Note: the PDK is modified. The flow below ran on IHP SG13G2 with a modified .lib file, in which the cells' delays, pin capacitances and power were randomly rescaled. The results are therefore not those of the original IHP SG13G2. The other PDK files (.lef, .gds, wire RC) are unchanged.

--- config.mk ---
export PLATFORM = ihp-sg13g2
export DESIGN_NAME = squeeze_store_stage
export DESIGN_NICKNAME = d
export VERILOG_FILES = /design/src/rtl/keccak_pkg.sv /design/src/rtl/squeeze_store_stage_piso_buffer.sv /design/src/rtl/squeeze_store_stage.sv
export SDC_FILE = /design/constraint.sdc
export NUM_CORES = 2
export LEC_CHECK = 0
export BUFFER_PORTS_ARGS = -buffer_cell sg13g2_buf_2
export CAP_MARGIN = 40
export CORE_MARGIN = 22
export CORE_UTILIZATION = 35
export DETAILED_ROUTE_END_ITERATION = 10
export LIB_FILES = /design/modified/sg13g2_stdcell_typ_1p20V_25C.lib
export PLACE_DENSITY = 0.53
export REMOVE_ABC_BUFFERS = 1
export SLEW_MARGIN = 20
export SYNTH_ARGS = -nofsm -noshare
export SYNTH_HDL_FRONTEND = slang
export SYNTH_SLANG_ARGS = --single-unit
--- constraint.sdc ---
create_clock -name clk -period 2 [get_ports clk]
set_clock_uncertainty 0.2 [all_clocks]
set_input_delay 0.2 -clock clk [delete_from_list [all_inputs] [get_ports clk]]
set_output_delay 0.2 -clock clk [all_outputs]
set_load 0.02 [all_outputs]
--- src/rtl/keccak_pkg.sv ---
// Shared Keccak/SHAKE definitions: lane width, rates, mode encodings,
// the squeeze-store state type and the byte-order helper.
package keccak_pkg;

  localparam int unsigned w             = 64;
  localparam int unsigned RATE_SHAKE128 = 1344;
  localparam int unsigned RATE_SHAKE256 = 1088;

  localparam logic [1:0] SHA3_256_MODE_VEC = 2'b00;
  localparam logic [1:0] SHA3_512_MODE_VEC = 2'b01;
  localparam logic [1:0] SHAKE128_MODE_VEC = 2'b10;
  localparam logic [1:0] SHAKE256_MODE_VEC = 2'b11;

  // Output words per squeezed block (rate / w)
  localparam logic [4:0] WORDS_SHAKE128 = 5'd21;
  localparam logic [4:0] WORDS_SHAKE256 = 5'd17;

  typedef enum logic [1:0] {
    IDLE,
    WAIT_BLOCK,
    DRAIN,
    FINISH
  } store_state_t;

  // Reverse the byte order of one lane
  function automatic logic [w-1:0] EndianSwitcher(input logic [w-1:0] x);
    logic [w-1:0] r;
    r = '0;
    for (int unsigned i = 0; i < w / 8; i++) begin
      r[8*i +: 8] = x[w-8-8*i +: 8];
    end
    return r;
  endfunction

endpackage

--- src/rtl/squeeze_store_stage_piso_buffer.sv ---
// Parallel-in serial-out lane buffer: loads a whole rate block at once and
// shifts it out one WIDTH-bit lane at a time, lane 0 first.
module piso_buffer #(
  parameter int unsigned WIDTH = 64,
  parameter int unsigned DEPTH = 21
) (
  input  logic                   clk,
  input  logic                   rst,
  input  logic                   load_i,
  input  logic                   shift_i,
  input  logic [WIDTH*DEPTH-1:0] data_i,
  output logic [WIDTH-1:0]       word_o
);

  logic [WIDTH*DEPTH-1:0] sreg_q;
  logic [WIDTH*DEPTH-1:0] sreg_d;

  // Next buffer contents: load has priority over shift, vacated lanes fill with zero
  always_comb begin
    sreg_d = sreg_q;
    if (load_i) begin
      sreg_d = data_i;
    end else if (shift_i) begin
      sreg_d = {{WIDTH{1'b0}}, sreg_q[WIDTH*DEPTH-1:WIDTH]};
    end
  end

  // Buffer register with synchronous active-low clear
  always_ff @(posedge clk) begin
    if (!rst) begin
      sreg_q <= '0;
    end else begin
      sreg_q <= sreg_d;
    end
  end

  assign word_o = sreg_q[WIDTH-1:0];

endmodule

--- src/rtl/squeeze_store_stage.sv ---
// Final SHAKE pipeline stage: takes squeezed rate blocks, serialises them into
// byte-swapped W-bit words on a valid/ready stream, counts down the requested
// output length and pulses done_o after the last word.
// Optional: define STORE_BYTE_STROBE_EN to add a per-byte keep_o strobe.
module squeeze_store_stage
  import keccak_pkg::*;
#(
  parameter int unsigned W        = 64,
  parameter int unsigned RATE_MAX = 1344
) (
  input  logic                clk,
  input  logic                rst,
  input  logic                start_i,
  input  logic [1:0]          mode_i,
  input  logic [31:0]         output_size_i,
  input  logic                block_valid_i,
  output logic                block_ready_o,
  input  logic [RATE_MAX-1:0] rate_i,
  output logic                squeeze_req_o,
  output logic [W-1:0]        data_o,
  output logic                valid_o,
  input  logic                ready_i,
  output logic                last_o,
  output logic                busy_o,
`ifdef STORE_BYTE_STROBE_EN
  output logic [W/8-1:0]      keep_o,
`endif
  output logic                done_o
);

  localparam int unsigned DEPTH = RATE_MAX / W;

  store_state_t state_q, state_d;
  logic [1:0]   mode_q, mode_d;
  logic [31:0]  rem_q, rem_d;
  logic [4:0]   idx_q, idx_d;

  logic         piso_load;
  logic         piso_shift;
  logic [W-1:0] piso_word;
  logic [4:0]   depth;
  logic         word_last;
  logic [W/8-1:0] byte_keep;
  logic [W-1:0]   byte_mask;

  piso_buffer #(
    .WIDTH (W),
    .DEPTH (DEPTH)
  ) u_piso (
    .clk     (clk),
    .rst     (rst),
    .load_i  (piso_load),
    .shift_i (piso_shift),
    .data_i  (rate_i),
    .word_o  (piso_word)
  );

  assign depth     = (mode_q == SHAKE256_MODE_VEC) ? WORDS_SHAKE256 : WORDS_SHAKE128;
  assign word_last = (rem_q <= 32'(W));

  // Byte strobe of the current word: byte i is valid when more than i bytes remain
  always_comb begin
    byte_keep = '0;
    byte_mask = '0;
    for (int unsigned i = 0; i < W / 8; i++) begin
      byte_keep[i]         = (rem_q >= 32'((i + 1) * 8));
      byte_mask[8*i +: 8]  = {8{byte_keep[i]}};
    end
  end

  // Output word: swapped lane with unused trailing bytes forced to zero
  always_comb begin
    data_o = '0;
    if (state_q == DRAIN) begin
      data_o = EndianSwitcher(piso_word) & byte_mask;
    end
  end

`ifdef STORE_BYTE_STROBE_EN
  // Strobe is only meaningful while a word is presented
  always_comb begin
    keep_o = '0;
    if (state_q == DRAIN) begin
      keep_o = byte_keep;
    end
  end
`endif

  // Next-state, counter updates and handshake outputs
  always_comb begin
    state_d       = state_q;
    mode_d        = mode_q;
    rem_d         = rem_q;
    idx_d         = idx_q;
    piso_load     = 1'b0;
    piso_shift    = 1'b0;
    block_ready_o = 1'b0;
    squeeze_req_o = 1'b0;
    valid_o       = 1'b0;
    last_o        = 1'b0;
    done_o        = 1'b0;
    busy_o        = (state_q != IDLE);
    case (state_q)
      IDLE: begin
        if (start_i) begin
          mode_d  = mode_i;
          rem_d   = output_size_i;
          idx_d   = '0;
          state_d = (output_size_i == '0) ? FINISH : WAIT_BLOCK;
        end
      end
      WAIT_BLOCK: begin
        block_ready_o = 1'b1;
        squeeze_req_o = 1'b1;
        if (block_valid_i) begin
          piso_load = 1'b1;
          idx_d     = '0;
          state_d   = DRAIN;
        end
      end
      DRAIN: begin
        valid_o = 1'b1;
        last_o  = word_last;
        if (ready_i) begin
          piso_shift = 1'b1;
          idx_d      = idx_q + 5'd1;
          rem_d      = (rem_q > 32'(W)) ? (rem_q - 32'(W)) : '0;
          // Job end wins over block boundary, so an exact multiple never re-requests
          if (word_last) begin
            state_d = FINISH;
          end else if (idx_q == depth - 5'd1) begin
            state_d = WAIT_BLOCK;
          end
        end
      end
      FINISH: begin
        done_o  = 1'b1;
        state_d = IDLE;
      end
      default: begin
        state_d = IDLE;
      end
    endcase
  end

  // State and counter registers with synchronous active-low reset
  always_ff @(posedge clk) begin
    if (!rst) begin
      state_q <= IDLE;
      mode_q  <= '0;
      rem_q   <= '0;
      idx_q   <= '0;
    end else begin
      state_q <= state_d;
      mode_q  <= mode_d;
      rem_q   <= rem_d;
      idx_q   <= idx_d;
    end
  end

endmodule

--- ihp-sg13g2_excerpts/config.mk ---
# From ihp-sg13g2/config.mk (excerpt)
# A value set with ?= is a default, which the design's own settings replace.
export DONT_USE_CELLS += \
sg13g2_lgcp_1 \
sg13g2_sighold \
sg13g2_slgcp_1 \
sg13g2_dfrbp_2
export IO_PLACER_V ?= Metal2
export IO_PLACER_H ?= Metal3
export CORE_MARGIN ?= 17.5
export PLACE_DENSITY ?= 0.65
export MIN_ROUTING_LAYER    ?= Metal2
export MAX_ROUTING_LAYER    ?= Metal5
--- ihp-sg13g2_excerpts/tech.lef ---
# From ihp-sg13g2/lef/sg13g2_tech.lef (excerpt)
LAYER Metal2
  TYPE ROUTING ;
  DIRECTION VERTICAL ;
  PITCH 0.48 ;
  WIDTH 0.20 ;
END Metal2
LAYER Metal3
  TYPE ROUTING ;
  DIRECTION HORIZONTAL ;
  PITCH 0.42 ;
  WIDTH 0.20 ;
END Metal3
LAYER Metal4
  TYPE ROUTING ;
  DIRECTION VERTICAL ;
  PITCH 0.48 ;
  WIDTH 0.20 ;
END Metal4
LAYER Metal5
  TYPE ROUTING ;
  DIRECTION HORIZONTAL ;
  PITCH 0.42 ;
  WIDTH 0.20 ;
END Metal5
# From ihp-sg13g2/lef/sg13g2_stdcell.lef (excerpt)
SITE CoreSite
  CLASS CORE ;
  SIZE 0.48 BY 3.78 ;
END CoreSite
--- ihp-sg13g2_excerpts/setRC.tcl ---
# From ihp-sg13g2/setRC.tcl (excerpt)
# Resistance in kohm and capacitance in pF, per um of wire. Final timing uses extracted values instead.
set_layer_rc -layer Metal2 -resistance 2.53519E-03 -capacitance 1.69121E-04
set_layer_rc -layer Metal3 -resistance 1.54329E-03 -capacitance 1.82832E-04
set_layer_rc -layer Metal4 -resistance 6.31424E-04 -capacitance 1.66454E-04
set_layer_rc -layer Metal5 -resistance 6.84051E-04 -capacitance 8.57431E-05
set_wire_rc -signal -resistance 2.07259E-03 -capacitance 1.73072E-04
set_wire_rc -clock -resistance 2.48603E-03 -capacitance 1.44812E-04
--- ihp-sg13g2_excerpts/modified/cells.lib ---
/* modified .lib (not the original values) */
/* Excerpt of the modified library that the flow read. It holds, for a selection of cell families,
   the type with the most instances after synthesis. It also covers part of the worst setup path
   after synthesis. Delay tables are given for some arcs of that path, cut to the rows and columns
   near its slews and loads. Of an arc's conditions, only those that set its delay on the path are
   kept. Further tables are examples, with their first few index points only. Everything else is
   left out. */
/* /design/modified/sg13g2_stdcell_typ_1p20V_25C.lib (modified) */
library (sg13g2_stdcell_typ_1p20V_25C) {
  delay_model : table_lookup;
  capacitive_load_unit (1,pf);
  leakage_power_unit : "1pW";
  time_unit : "1ns";
  voltage_unit : "1V";
  input_threshold_pct_fall : 50;
  input_threshold_pct_rise : 50;
  nom_voltage : 1.2;
  output_threshold_pct_fall : 50;
  output_threshold_pct_rise : 50;
  slew_lower_threshold_pct_fall : 20;
  slew_lower_threshold_pct_rise : 20;
  slew_upper_threshold_pct_fall : 80;
  slew_upper_threshold_pct_rise : 80;
  power_lut_template (POWER_7x7ds1) {
    variable_1 : input_transition_time;
    variable_2 : total_output_net_capacitance;
  }
  lu_table_template (TIMING_DELAY_7x7ds1) {
    variable_1 : input_net_transition;
    variable_2 : total_output_net_capacitance;
  }
  power_lut_template (passive_POWER_7x1ds1) {
    variable_1 : input_transition_time;
  }
  cell (sg13g2_a21oi_1) {
    area : 9.072;
    cell_leakage_power : 182.018;
    pin (Y) {
      direction : "output";
      function : "!((A1*A2)+B1)";
      max_capacitance : 0.3;
      internal_power () {
        related_pin : "B1";
        rise_power (POWER_7x7ds1) {
          index_1 ("0.0186, 0.0966");
          index_2 ("0.001, 0.0234");
          values ( \
            "0.00260164, 0.00312072", \
            "0.00253268, 0.00283201" \
          );
        }
      }
    }
    pin (A1) {
      direction : "input";
      capacitance : 0.00265225;
    }
    pin (A2) {
      direction : "input";
      capacitance : 0.00268355;
    }
    pin (B1) {
      direction : "input";
      capacitance : 0.0025329;
    }
  }
  cell (sg13g2_a221oi_1) {
    area : 14.5152;
    pin (Y) {
      direction : "output";
      function : "!((A1*A2)+(B1*B2)+C1)";
      max_capacitance : 0.3;
      timing () {
        related_pin : "B1";
        timing_sense : negative_unate;
        timing_type : combinational;
        when : "(A1 * !A2 * B2 * !C1)";
        cell_rise (TIMING_DELAY_7x7ds1) {
          index_1 ("0.0186, 0.0966");
          index_2 ("0.001, 0.0234");
          values ( \
            "0.130747, 0.405838", \
            "0.167284, 0.446552" \
          );
        }
      }
    }
    pin (A1) {
      direction : "input";
      capacitance : 0.00261056;
    }
    pin (A2) {
      direction : "input";
      capacitance : 0.00264217;
    }
    pin (B1) {
      direction : "input";
      capacitance : 0.00257359;
    }
    pin (B2) {
      direction : "input";
      capacitance : 0.00265812;
    }
    pin (C1) {
      direction : "input";
      capacitance : 0.00251319;
    }
  }
  cell (sg13g2_and2_1) {
    area : 9.072;
    cell_leakage_power : 149.995;
    pin (X) {
      direction : "output";
      function : "(A*B)";
      max_capacitance : 0.3;
    }
    pin (A) {
      direction : "input";
      capacitance : 0.0019832;
    }
    pin (B) {
      direction : "input";
      capacitance : 0.00197817;
    }
  }
  cell (sg13g2_and4_1) {
    area : 14.5152;
    pin (X) {
      direction : "output";
      function : "(A*B*C*D)";
      max_capacitance : 0.3;
      timing () {
        related_pin : "A";
        timing_sense : positive_unate;
        timing_type : combinational;
        cell_rise (TIMING_DELAY_7x7ds1) {
          index_1 ("0.174, 0.3294, 0.6408");
          index_2 ("0.001, 0.0234");
          values ( \
            "0.237479, 0.356582", \
            "0.289772, 0.411714", \
            "0.364591, 0.495512" \
          );
        }
      }
    }
    pin (A) {
      direction : "input";
      capacitance : 0.00184842;
    }
    pin (B) {
      direction : "input";
      capacitance : 0.00194672;
    }
    pin (C) {
      direction : "input";
      capacitance : 0.00194313;
    }
    pin (D) {
      direction : "input";
      capacitance : 0.00194934;
    }
  }
  cell (sg13g2_buf_1) {
    area : 7.2576;
    cell_leakage_power : 248.213;
    pin (X) {
      direction : "output";
      function : "A";
      max_capacitance : 0.3;
    }
    pin (A) {
      direction : "input";
      capacitance : 0.00192388;
    }
  }
  cell (sg13g2_buf_16) {
    area : 45.36;
    pin (X) {
      direction : "output";
      function : "A";
      max_capacitance : 4.8;
      timing () {
        related_pin : "A";
        timing_sense : positive_unate;
        timing_type : combinational;
        cell_fall (TIMING_DELAY_7x7ds1) {
          index_1 ("0.0186, 0.0966, 0.174");
          index_2 ("0.001, 0.3744");
          values ( \
            "0.0511295, 0.104944", \
            "0.0811272, 0.135989", \
            "0.101044, 0.15756" \
          );
        }
      }
    }
    pin (A) {
      direction : "input";
      capacitance : 0.0144924;
    }
  }
  cell (sg13g2_dfrbpq_1) {
    area : 48.9888;
    cell_leakage_power : 699.407;
    pin (Q) {
      direction : "output";
      function : "IQ";
      max_capacitance : 0.3;
      timing () {
        related_pin : "CLK";
        timing_sense : non_unate;
        timing_type : rising_edge;
        cell_fall (TIMING_DELAY_7x7ds1) {
          index_1 ("0.0186, 0.0966");
          index_2 ("0.001, 0.0234, 0.039");
          values ( \
            "0.169714, 0.23003, 0.268104", \
            "0.211083, 0.271538, 0.309763" \
          );
        }
      }
    }
    pin (CLK) {
      direction : "input";
      capacitance : 0.00232653;
      internal_power () {
        rise_power (passive_POWER_7x1ds1) {
          index_1 ("0.0186, 0.0966");
          values ( \
            "0.0141399, 0.0136454" \
          );
        }
      }
    }
    pin (D) {
      direction : "input";
      capacitance : 0.00119248;
    }
    pin (RESET_B) {
      direction : "input";
      capacitance : 0.00427279;
    }
    ff (IQ,IQN) {
      clear : "RESET_B'";
      clocked_on : "CLK";
      next_state : "D";
    }
  }
  cell (sg13g2_inv_1) {
    area : 5.4432;
    cell_leakage_power : 117.186;
    pin (Y) {
      direction : "output";
      function : "!(A)";
      max_capacitance : 0.3;
      timing () {
        related_pin : "A";
        timing_sense : negative_unate;
        timing_type : combinational;
        cell_rise (TIMING_DELAY_7x7ds1) {
          index_1 ("0.0186, 0.0966");
          index_2 ("0.001, 0.0234, 0.039");
          values ( \
            "0.0176856, 0.0730113, 0.110198", \
            "0.0342567, 0.109546, 0.148214" \
          );
        }
      }
    }
    pin (A) {
      direction : "input";
      capacitance : 0.00206456;
    }
  }
  cell (sg13g2_mux2_1) {
    area : 18.144;
    cell_leakage_power : 295.607;
    pin (X) {
      direction : "output";
      function : "(!S*A0)+(S*A1)";
      max_capacitance : 0.3;
      timing () {
        related_pin : "A0";
        timing_sense : positive_unate;
        timing_type : combinational;
        cell_rise (TIMING_DELAY_7x7ds1) {
          index_1 ("0.0186, 0.0966");
          index_2 ("0.001, 0.0234");
          values ( \
            "0.0629876, 0.119291", \
            "0.0913016, 0.14787" \
          );
        }
      }
    }
    pin (A0) {
      direction : "input";
      capacitance : 0.00269713;
    }
    pin (A1) {
      direction : "input";
      capacitance : 0.00279807;
    }
    pin (S) {
      direction : "input";
      capacitance : 0.0048988;
    }
  }
  cell (sg13g2_nand2_1) {
    area : 7.2576;
    cell_leakage_power : 91.8075;
    pin (Y) {
      direction : "output";
      function : "!(A*B)";
      max_capacitance : 0.3;
      timing () {
        related_pin : "A";
        timing_sense : negative_unate;
        timing_type : combinational;
        cell_rise (TIMING_DELAY_7x7ds1) {
          index_1 ("0.0186, 0.0966, 0.174");
          index_2 ("0.001, 0.0234, 0.039");
          values ( \
            "0.0261257, 0.0998893, 0.14961", \
            "0.0502614, 0.14894, 0.200435", \
            "0.0623062, 0.187804, 0.245449" \
          );
        }
      }
      internal_power () {
        related_pin : "B";
        rise_power (POWER_7x7ds1) {
          index_1 ("0.0186, 0.0966, 0.174");
          index_2 ("0.001, 0.0234, 0.039");
          values ( \
            "0.00291559, 0.00313611, 0.00309922", \
            "0.00268757, 0.00293264, 0.00294041", \
            "0.00286146, 0.00284047, 0.00289593" \
          );
        }
      }
    }
    pin (A) {
      direction : "input";
      capacitance : 0.00297251;
    }
    pin (B) {
      direction : "input";
      capacitance : 0.00306746;
    }
  }
  cell (sg13g2_nor2_1) {
    area : 7.2576;
    cell_leakage_power : 168.335;
    pin (Y) {
      direction : "output";
      function : "!(A+B)";
      max_capacitance : 0.3;
    }
    pin (A) {
      direction : "input";
      capacitance : 0.0026758;
    }
    pin (B) {
      direction : "input";
      capacitance : 0.00256877;
    }
  }
  cell (sg13g2_nor2_2) {
    area : 10.8864;
    pin (Y) {
      direction : "output";
      function : "!(A+B)";
      max_capacitance : 0.3;
      timing () {
        related_pin : "B";
        timing_sense : negative_unate;
        timing_type : combinational;
        cell_fall (TIMING_DELAY_7x7ds1) {
          index_1 ("0.0186, 0.0966, 0.174");
          index_2 ("0.001, 0.0234");
          values ( \
            "0.0215352, 0.0518953", \
            "0.0421103, 0.0948843", \
            "0.0529542, 0.123022" \
          );
        }
      }
    }
    pin (A) {
      direction : "input";
      capacitance : 0.00510692;
    }
    pin (B) {
      direction : "input";
      capacitance : 0.0049318;
    }
  }
  cell (sg13g2_o21ai_1) {
    area : 9.072;
    cell_leakage_power : 150.702;
    pin (Y) {
      direction : "output";
      function : "!((A1+A2)*B1)";
      max_capacitance : 0.3;
      timing () {
        related_pin : "A1";
        timing_sense : negative_unate;
        timing_type : combinational;
        cell_rise (TIMING_DELAY_7x7ds1) {
          index_1 ("0.0186, 0.0966, 0.174");
          index_2 ("0.001, 0.0234");
          values ( \
            "0.0815466, 0.272825", \
            "0.116325, 0.312359", \
            "0.138938, 0.346193" \
          );
        }
      }
    }
    pin (A1) {
      direction : "input";
      capacitance : 0.00246123;
    }
    pin (A2) {
      direction : "input";
      capacitance : 0.00243864;
    }
    pin (B1) {
      direction : "input";
      capacitance : 0.00234303;
    }
  }
  cell (sg13g2_or2_1) {
    area : 9.072;
    cell_leakage_power : 260.812;
    pin (X) {
      direction : "output";
      function : "(A+B)";
      max_capacitance : 0.3;
    }
    pin (A) {
      direction : "input";
      capacitance : 0.00199969;
    }
    pin (B) {
      direction : "input";
      capacitance : 0.00186067;
    }
  }
  cell (sg13g2_or4_1) {
    area : 14.5152;
    pin (X) {
      direction : "output";
      function : "(A+B+C+D)";
      max_capacitance : 0.3;
      timing () {
        related_pin : "A";
        timing_sense : positive_unate;
        timing_type : combinational;
        cell_fall (TIMING_DELAY_7x7ds1) {
          index_1 ("0.0186, 0.0966");
          index_2 ("0.001, 0.0234, 0.039");
          values ( \
            "0.204958, 0.300621, 0.345791", \
            "0.233761, 0.329402, 0.375362" \
          );
        }
      }
    }
    pin (A) {
      direction : "input";
      capacitance : 0.00209616;
    }
    pin (B) {
      direction : "input";
      capacitance : 0.00202269;
    }
    pin (C) {
      direction : "input";
      capacitance : 0.00199616;
    }
    pin (D) {
      direction : "input";
      capacitance : 0.00192965;
    }
  }
  cell (sg13g2_tiehi) {
    area : 7.2576;
    cell_leakage_power : 63.8727;
    pin (L_HI) {
      direction : "output";
      function : "1";
    }
  }
  cell (sg13g2_xor2_1) {
    area : 14.5152;
    cell_leakage_power : 419.535;
    pin (X) {
      direction : "output";
      function : "(A^B)";
      max_capacitance : 0.3;
      timing () {
        related_pin : "A";
        timing_sense : non_unate;
        timing_type : combinational;
        cell_rise (TIMING_DELAY_7x7ds1) {
          index_1 ("0.0186, 0.0966, 0.174");
          index_2 ("0.001, 0.0234");
          values ( \
            "0.0810422, 0.26312", \
            "0.120529, 0.308798", \
            "0.144693, 0.347249" \
          );
        }
      }
    }
    pin (A) {
      direction : "input";
      capacitance : 0.00407914;
    }
    pin (B) {
      direction : "input";
      capacitance : 0.00364628;
    }
  }
}
(results with the modified .lib)
# Word-level counts from Yosys, hierarchy flattened

Index checks and enable logic that the tools add are counted.
Widths: inputs -> output; s select.

Word-level logic and storage cells: 65
Output and inout bits: 70
Register bits: 1,385

Bitwise logic cells: 1
Muxes and demuxes: 27
Magnitude comparators: 10
Eq/ne operators: 9
$add $sub $neg: 3
Reductions and logical operators: 10

Operator list:

| cell                  | number |
|---|---|
| $mux 1344             | 2 |
| $ge 32x6->1 const B   | 4 |
| $mux 32               | 3 |
| $and 64x64->64        | 1 |
| $ge 32x5->1 const B   | 2 |
| $mux 64               | 1 |
| $pmux 32 s2           | 1 |
| $ge 32x4->1 const B   | 1 |
| $ge 32x7->1 const B   | 1 |
| $gt 32x7->1 const B   | 1 |
| $le 32x7->1 const B   | 1 |
| $logic_not 32->1      | 1 |
| $sub 32x7->32 const B | 1 |
| $mux 5                | 3 |
| $pmux 5 s3            | 1 |
| $mux 2                | 6 |
| $mux 1                | 8 |
| $pmux 2 s4            | 1 |
| $reduce_and 4->1      | 2 |
| $eq 2x2->1 const B    | 3 |
| $ne 2x2->1 const B    | 3 |
| $reduce_bool 2->1     | 3 |
| $add 5x1->5 const B   | 1 |
| $eq 5x5->1            | 1 |
| other kinds (8)       | 8 |

# Logic depth before layout (Yosys ltp)

Depth after elaboration: 8
Mapped depth: 12

# Cells and area by module

A second synthesis with hierarchy kept.

Cells, all modules: 7,927
Area total of the unflattened synthesis: 136,422.1 um^2

By module, submodules not included:

| module              | cells each | area an instance (um^2) | instances |
|---|---|---|---|
| piso_buffer         | 7,499      | 130,736.0               | 1 |
| squeeze_store_stage | 428        | 5,686.1                 | 1 |

# Worst setup path after synthesis

OpenSTA, ideal clock, no wires.

Kind: reg-to-reg
Start point: reg rem_q[16]
End point: reg rem_q[24]
Cell stages (with the launch flop): 12
Clock period less this slack: 1,768 ps
Buffers on the path: 5
Slack: 232 ps
Arrival time: 1,432 ps
Path through: dfrbpq_1 -> buf_8 -> or4_1 -> buf_4 -> nor4_2 -> and4_1 -> buf_8 -> nor2_2 -> buf_8 -> buf_16 -> a221oi_1 -> nor2_1

Longest elaborated chain between the ends: 4
Elaborated cells between the ends (all ways): 5
Those cells by class: 1 x add/sub; 1 x order compare; 3 x mux

Ends and longest elaborated chain:

| what                                                | RTL line                   | RTL |
|---|---|---|
| start, declared                                     | squeeze_store_stage.sv:35  | `logic [31:0] rem_q, rem_d;` |
| start signal, assigned                              | squeeze_store_stage.sv:156 | `rem_q <= rem_d;` |
| $sub 32x7->32 / $gt 32x7->1 (equally long branches) | squeeze_store_stage.sv:127 | `rem_d = (rem_q > 32'(W)) ? (rem_q - 32'(W)) : '0;` |
| $mux 32 (*)                                         | squeeze_store_stage.sv:127 |  |
| $mux 32 (*)                                         | squeeze_store_stage.sv:124 | `if (ready_i) begin` |
| $pmux 32 s2 (*)                                     | squeeze_store_stage.sv:103 | `case (state_q)` |

Every way passes the cells marked *; elsewhere a longest branch is shown, timed or not. The select of a mux whose other input is x is not followed.
A chain may end at the register's enable or synchronous reset.

# Worst setup path after layout

Start point: reg rem_q[18]
End point: reg state_q[1]

Longest elaborated chain between the ends: 4
Elaborated cells between the ends (all ways): 6
Those cells by class: 1 x order compare; 1 x eq/ne; 3 x mux; 1 x reduce/logical

Ends and longest elaborated chain:

| what                 | RTL line                   | RTL |
|---|---|---|
| $le 32x7->1 (*)      | squeeze_store_stage.sv:59  | `assign word_last = (rem_q <= 32'(W));` |
| $mux 2               | squeeze_store_stage.sv:129 | `if (word_last) begin` |
| $mux 2               | squeeze_store_stage.sv:124 |  |
| $pmux 2 s4           | squeeze_store_stage.sv:103 |  |
| end signal, assigned | squeeze_store_stage.sv:154 | `state_q <= state_d;` |
| end, declared        | squeeze_store_stage.sv:33  | `store_state_t state_q, state_d;` |

Marked as above.

# The excerpt's cells in the synthesized netlist

Cells by type:

| cell             | number | total area (um^2) |
|---|---|---|
| a21oi_1          | 2,617  | 23,741.4 |
| nand2_1          | 2,607  | 18,920.6 |
| dfrbpq_1         | 1,385  | 67,849.5 |
| nor2_1           | 1,356  | 9,841.3 |
| buf_1            | 529    | 3,839.3 |
| and2_1           | 75     | 680.4 |
| o21ai_1          | 65     | 589.7 |
| inv_1            | 11     | 59.9 |
| or2_1            | 9      | 81.6 |
| a221oi_1         | 8      | 116.1 |
| or4_1            | 7      | 101.6 |
| mux2_1           | 3      | 54.4 |
| xor2_1           | 3      | 43.5 |
| and4_1           | 2      | 29.0 |
| buf_16           | 1      | 45.4 |
| nor2_2           | 1      | 10.9 |
| tiehi            | 1      | 7.3 |
| other types (18) | 472    | 4,688.0 |
| total            | 9,152  | 130,699.9 |

# Worst setup path after synthesis, arc by arc

OpenSTA, ideal clock, no wires.

Kind: reg-to-reg
Clock arrival at the launching flip-flop: 0.0000 ns

Arcs:

| cell     | pins     | edge in and out | input slew (ns) | output load (pF) | cell delay (ns) |
|---|---|---|---|---|---|
| dfrbpq_1 | CLK -> Q | rise -> fall    | 0.0000          | 0.0072           | 0.1764 |
| buf_8    | A -> X   | fall -> fall    | 0.0354          | 0.0168           | 0.0621 |
| or4_1    | A -> X   | fall -> fall    | 0.0182          | 0.0030           | 0.2134 |
| buf_4    | A -> X   | fall -> fall    | 0.0463          | 0.0116           | 0.0673 |
| nor4_2   | B -> Y   | fall -> rise    | 0.0203          | 0.0139           | 0.2008 |
| and4_1   | A -> X   | rise -> rise    | 0.1931          | 0.0074           | 0.2781 |
| buf_8    | A -> X   | rise -> rise    | 0.0831          | 0.0272           | 0.0790 |
| nor2_2   | B -> Y   | rise -> fall    | 0.0242          | 0.0072           | 0.0318 |
| buf_8    | A -> X   | fall -> fall    | 0.0275          | 0.0265           | 0.0618 |
| buf_16   | A -> X   | fall -> fall    | 0.0209          | 0.0260           | 0.0556 |
| a221oi_1 | B1 -> Y  | fall -> rise    | 0.0170          | 0.0026           | 0.1500 |
| nor2_1   | B -> Y   | rise -> fall    | 0.1445          | 0.0012           | 0.0556 |

Arrival time: 1.4320 ns
Required time: 1.6636 ns
Slack: 0.2316 ns

(results with the modified .lib)
==> flow_summary.ini <==
[global_routing]
grt_antenna_before_repair = 2
grt_overflow = 0
grt_pass1_wl_um = 627000
track_usage_pct = 12.7
grt_pass1_vias = 80800
grt_max_degree = 17

[timing]
setup_slack_ps = -408
fin_tns_setup_ps = -11170
worst_pin_slew_ps = 357
hold_ws_ps = 134
slew_headroom_pct = 85.8
finalCritPeriodShare_pct = 120
drv_fanout = 1
rsz0062_at_grt = yes
max_freq_mhz = 415
hold_violations = 0
finalMaxSlewViolations = 0
setup_violations = 66
final.min_clock_period_ps = 2410

[die]
die_y_um = 655
core_area_mm2 = 0.372
dieArea_mm2 = 0.429
rows = 161
n_tap_cell = 0
die_x_um = 655
initial_core_util_pct = 35.2
io_pins = 1453

[drt]
drtIter0Drc = 5153
drt.antenna.violating_nets = 0
vias = 79800
wl_per_cell_um = 30.3
drc_errors = 0
drt-total-wl_um = 441000
via_per_inst = 5.50
firstDrtPassIters = 5

[synth]
netlist.area_leader.share_pct = 51.9
synth.distinct_cells = 35
synth_largest_area_cell = dfrbpq_1
yosysWarnings = 1
synth_area_leaders = dfrbpq_1, a21oi_1, nand2_1
syn_avg_cell_area_um2 = 14.3
synth_area_mm2 = 0.131
syn_inst = 9152
synth_ff_type = dfrbpq_1
yosys-top-cells-count = a21oi_1, nand2_1, dfrbpq_1
seq_area_frac_synth_pct = 51.9
ys_ff_latch = 1385
synth.most_common_cell = a21oi_1

[worst_setup_path]
crit_required_ps = 2010
crit_slowest_cell = and4_1
critPathTopFamily = simple AND/OR/NAND/NOR gates
cpMostUsedCell = buf_2
endpoint_kind = flop
path_class = reg2reg
path_buf_inv = 15
max_stage_delay_ps = 290
critPathArrivalTime_ps = 2410
start_kind = flop
path_max_fanout = 4
cp_cell_sequence = or4_1, buf_2, nor4_2, and4_1, buf_2, and2_2, buf_1, buf_1, buf_1, buf_1, buf_1, buf_2, buf_2, buf_2, buf_2, buf_2, buf_2, buf_2, buf_2, nor4_2, nor2_1

[placed_design]
dp_cells = 12900
hpwl_um = 344000
io_buffers = 1452
gp_congestion = 0.586
pre_cts_ws_ps = -514
post_dp_cell_area_mm2 = 0.160

[run_status]
status = complete, but fails checks
failed_checks = max-fanout violations, negative setup slack

[clock_network]
clkTransAtPathRegs_ps = 20
cts_tree = built
clkLatencyLatePin_ps = 340
cts_root_buffer = buf_16
cts.sinks = 1385
cts_buffer_depth = 4
h-tree-depth = 5
numCtsBuffers = 223

[power]
ir_drop_mv = 39.8
power.density_mw_per_mm2 = 562
fin_total_pwr_mw = 110
leakagePower_nw = 15600

[final_layout]
fin_nets = 15900
fin_cells = 14500
final_area_mm2 = 0.195
area_growth_pct = 49.2
drive_gt1_share_pct = 16.0
utilization_pct = 52.5

[worst_hold_path]
min-delay-path-class = in2reg

[job]
maxCapViolations = 0
-- registers in the layout (all words and copies together), names as in the netlist --
register and cells:
u_piso.sreg_q 1344, rem_q 32, state_q 2, idx_q 5, mode_q 2
-- routing by layer --
layer / vias up / global-route usage, % / wire [µm]
Metal4: 28 / 1.82 / 31500
Metal1: 40600 / - / -
Metal3: 2622 / 19.6 / 187000
Metal5: - / 0 / 214
Metal2: 36600 / 30.7 / 222000
-- cells by family after synthesis --
family          Yosys count  share of synthesized area [%]
buf+inv                 865                           5.36
mux                       3                         0.0416
xor+xnor                  3                         0.0333
flops                  1385                           51.9
compound gates         2752                           19.2
other cells               1                        0.00555
simple gates           4143                           23.4
-- report_power, final --
part | internal, mW | switching (mW)
clock network | 29.6 | 8.06
registers | 50.7 | 0.509
logic | 10.7 | 9.91
total | 91.0 | 18.5
-- worst min-delay path, delay by kind of cell --
| kind | cells | cell delay [ps] |
|---|---|---|
| buffers and inverters | 2 | 140 |
| AOI/OAI and AO/OA | 2 | 190 |
| and+or+nand+nor | 2 | 110 |
-- path summary, 6_finish.rpt --
kind,startpoint,to,slack (ps),cells after the start
setup / recovery,rem_q[18],state_q[1],-410,21
hold / removal,rate_i[432],u_piso.sreg_q[432],130,6
setup reg to reg,rem_q[18],state_q[1],-410,21
hold reg to reg,u_piso.sreg_q[1123],u_piso.sreg_q[1123],150,2
-- area by class of cell --
class	count	area, µm²
sequential	1385	67900
clock buffer	239	10800
multi-input combinational	6901	56200
antenna	1	5.44
fill	21000	177000
inverter	11	59.9
timing repair buffer	4598	50100
tie	1385	10100
-- cell usage in the layout, fill, tap and decap left out, types with 2 or more instances in the layout --
cell	netlist	final
xor2_1	3	3
dlygate4sd3_1	0	1386
a21oi_1	2617	2586
dfrbpq_2	0	5
nand3_1	13	13
nor2_1	1356	1354
buf_2	309	1943
nand4_1	7	7
nand2_1	2607	2585
nor3_2	2	2
nand2_2	1	23
buf_1	529	1216
dfrbpq_1	1385	1380
or4_1	7	7
nand2b_1	10	10
nor2_2	1	3
a22oi_1	58	58
buf_4	11	31
tiehi	1	1385
nor2b_2	1	2
a221oi_1	8	8
and2_1	75	67
buf_8	4	23
or2_1	9	9
a21o_1	4	4
inv_1	11	11
nor4_2	4	7
o21ai_1	65	65
buf_16	1	238
nor4_1	18	15
or3_1	2	2
and3_1	10	10
and2_2	0	8
a21oi_2	0	31
nand3b_1	3	3
nor3_1	13	13
and4_1	2	2
mux2_1	3	3
-- what timing repair did --
item	in CTS	in global routing
setup buffers	23	17
endpoints found under the setup margin	1390	769
gates resized for setup	74	163
hold endpoints to repair	1373	3
hold buffers	1383	3
gates cloned	0	0
pin swaps	47	12
No activity file was read; power rests on OpenSTA's default activity.
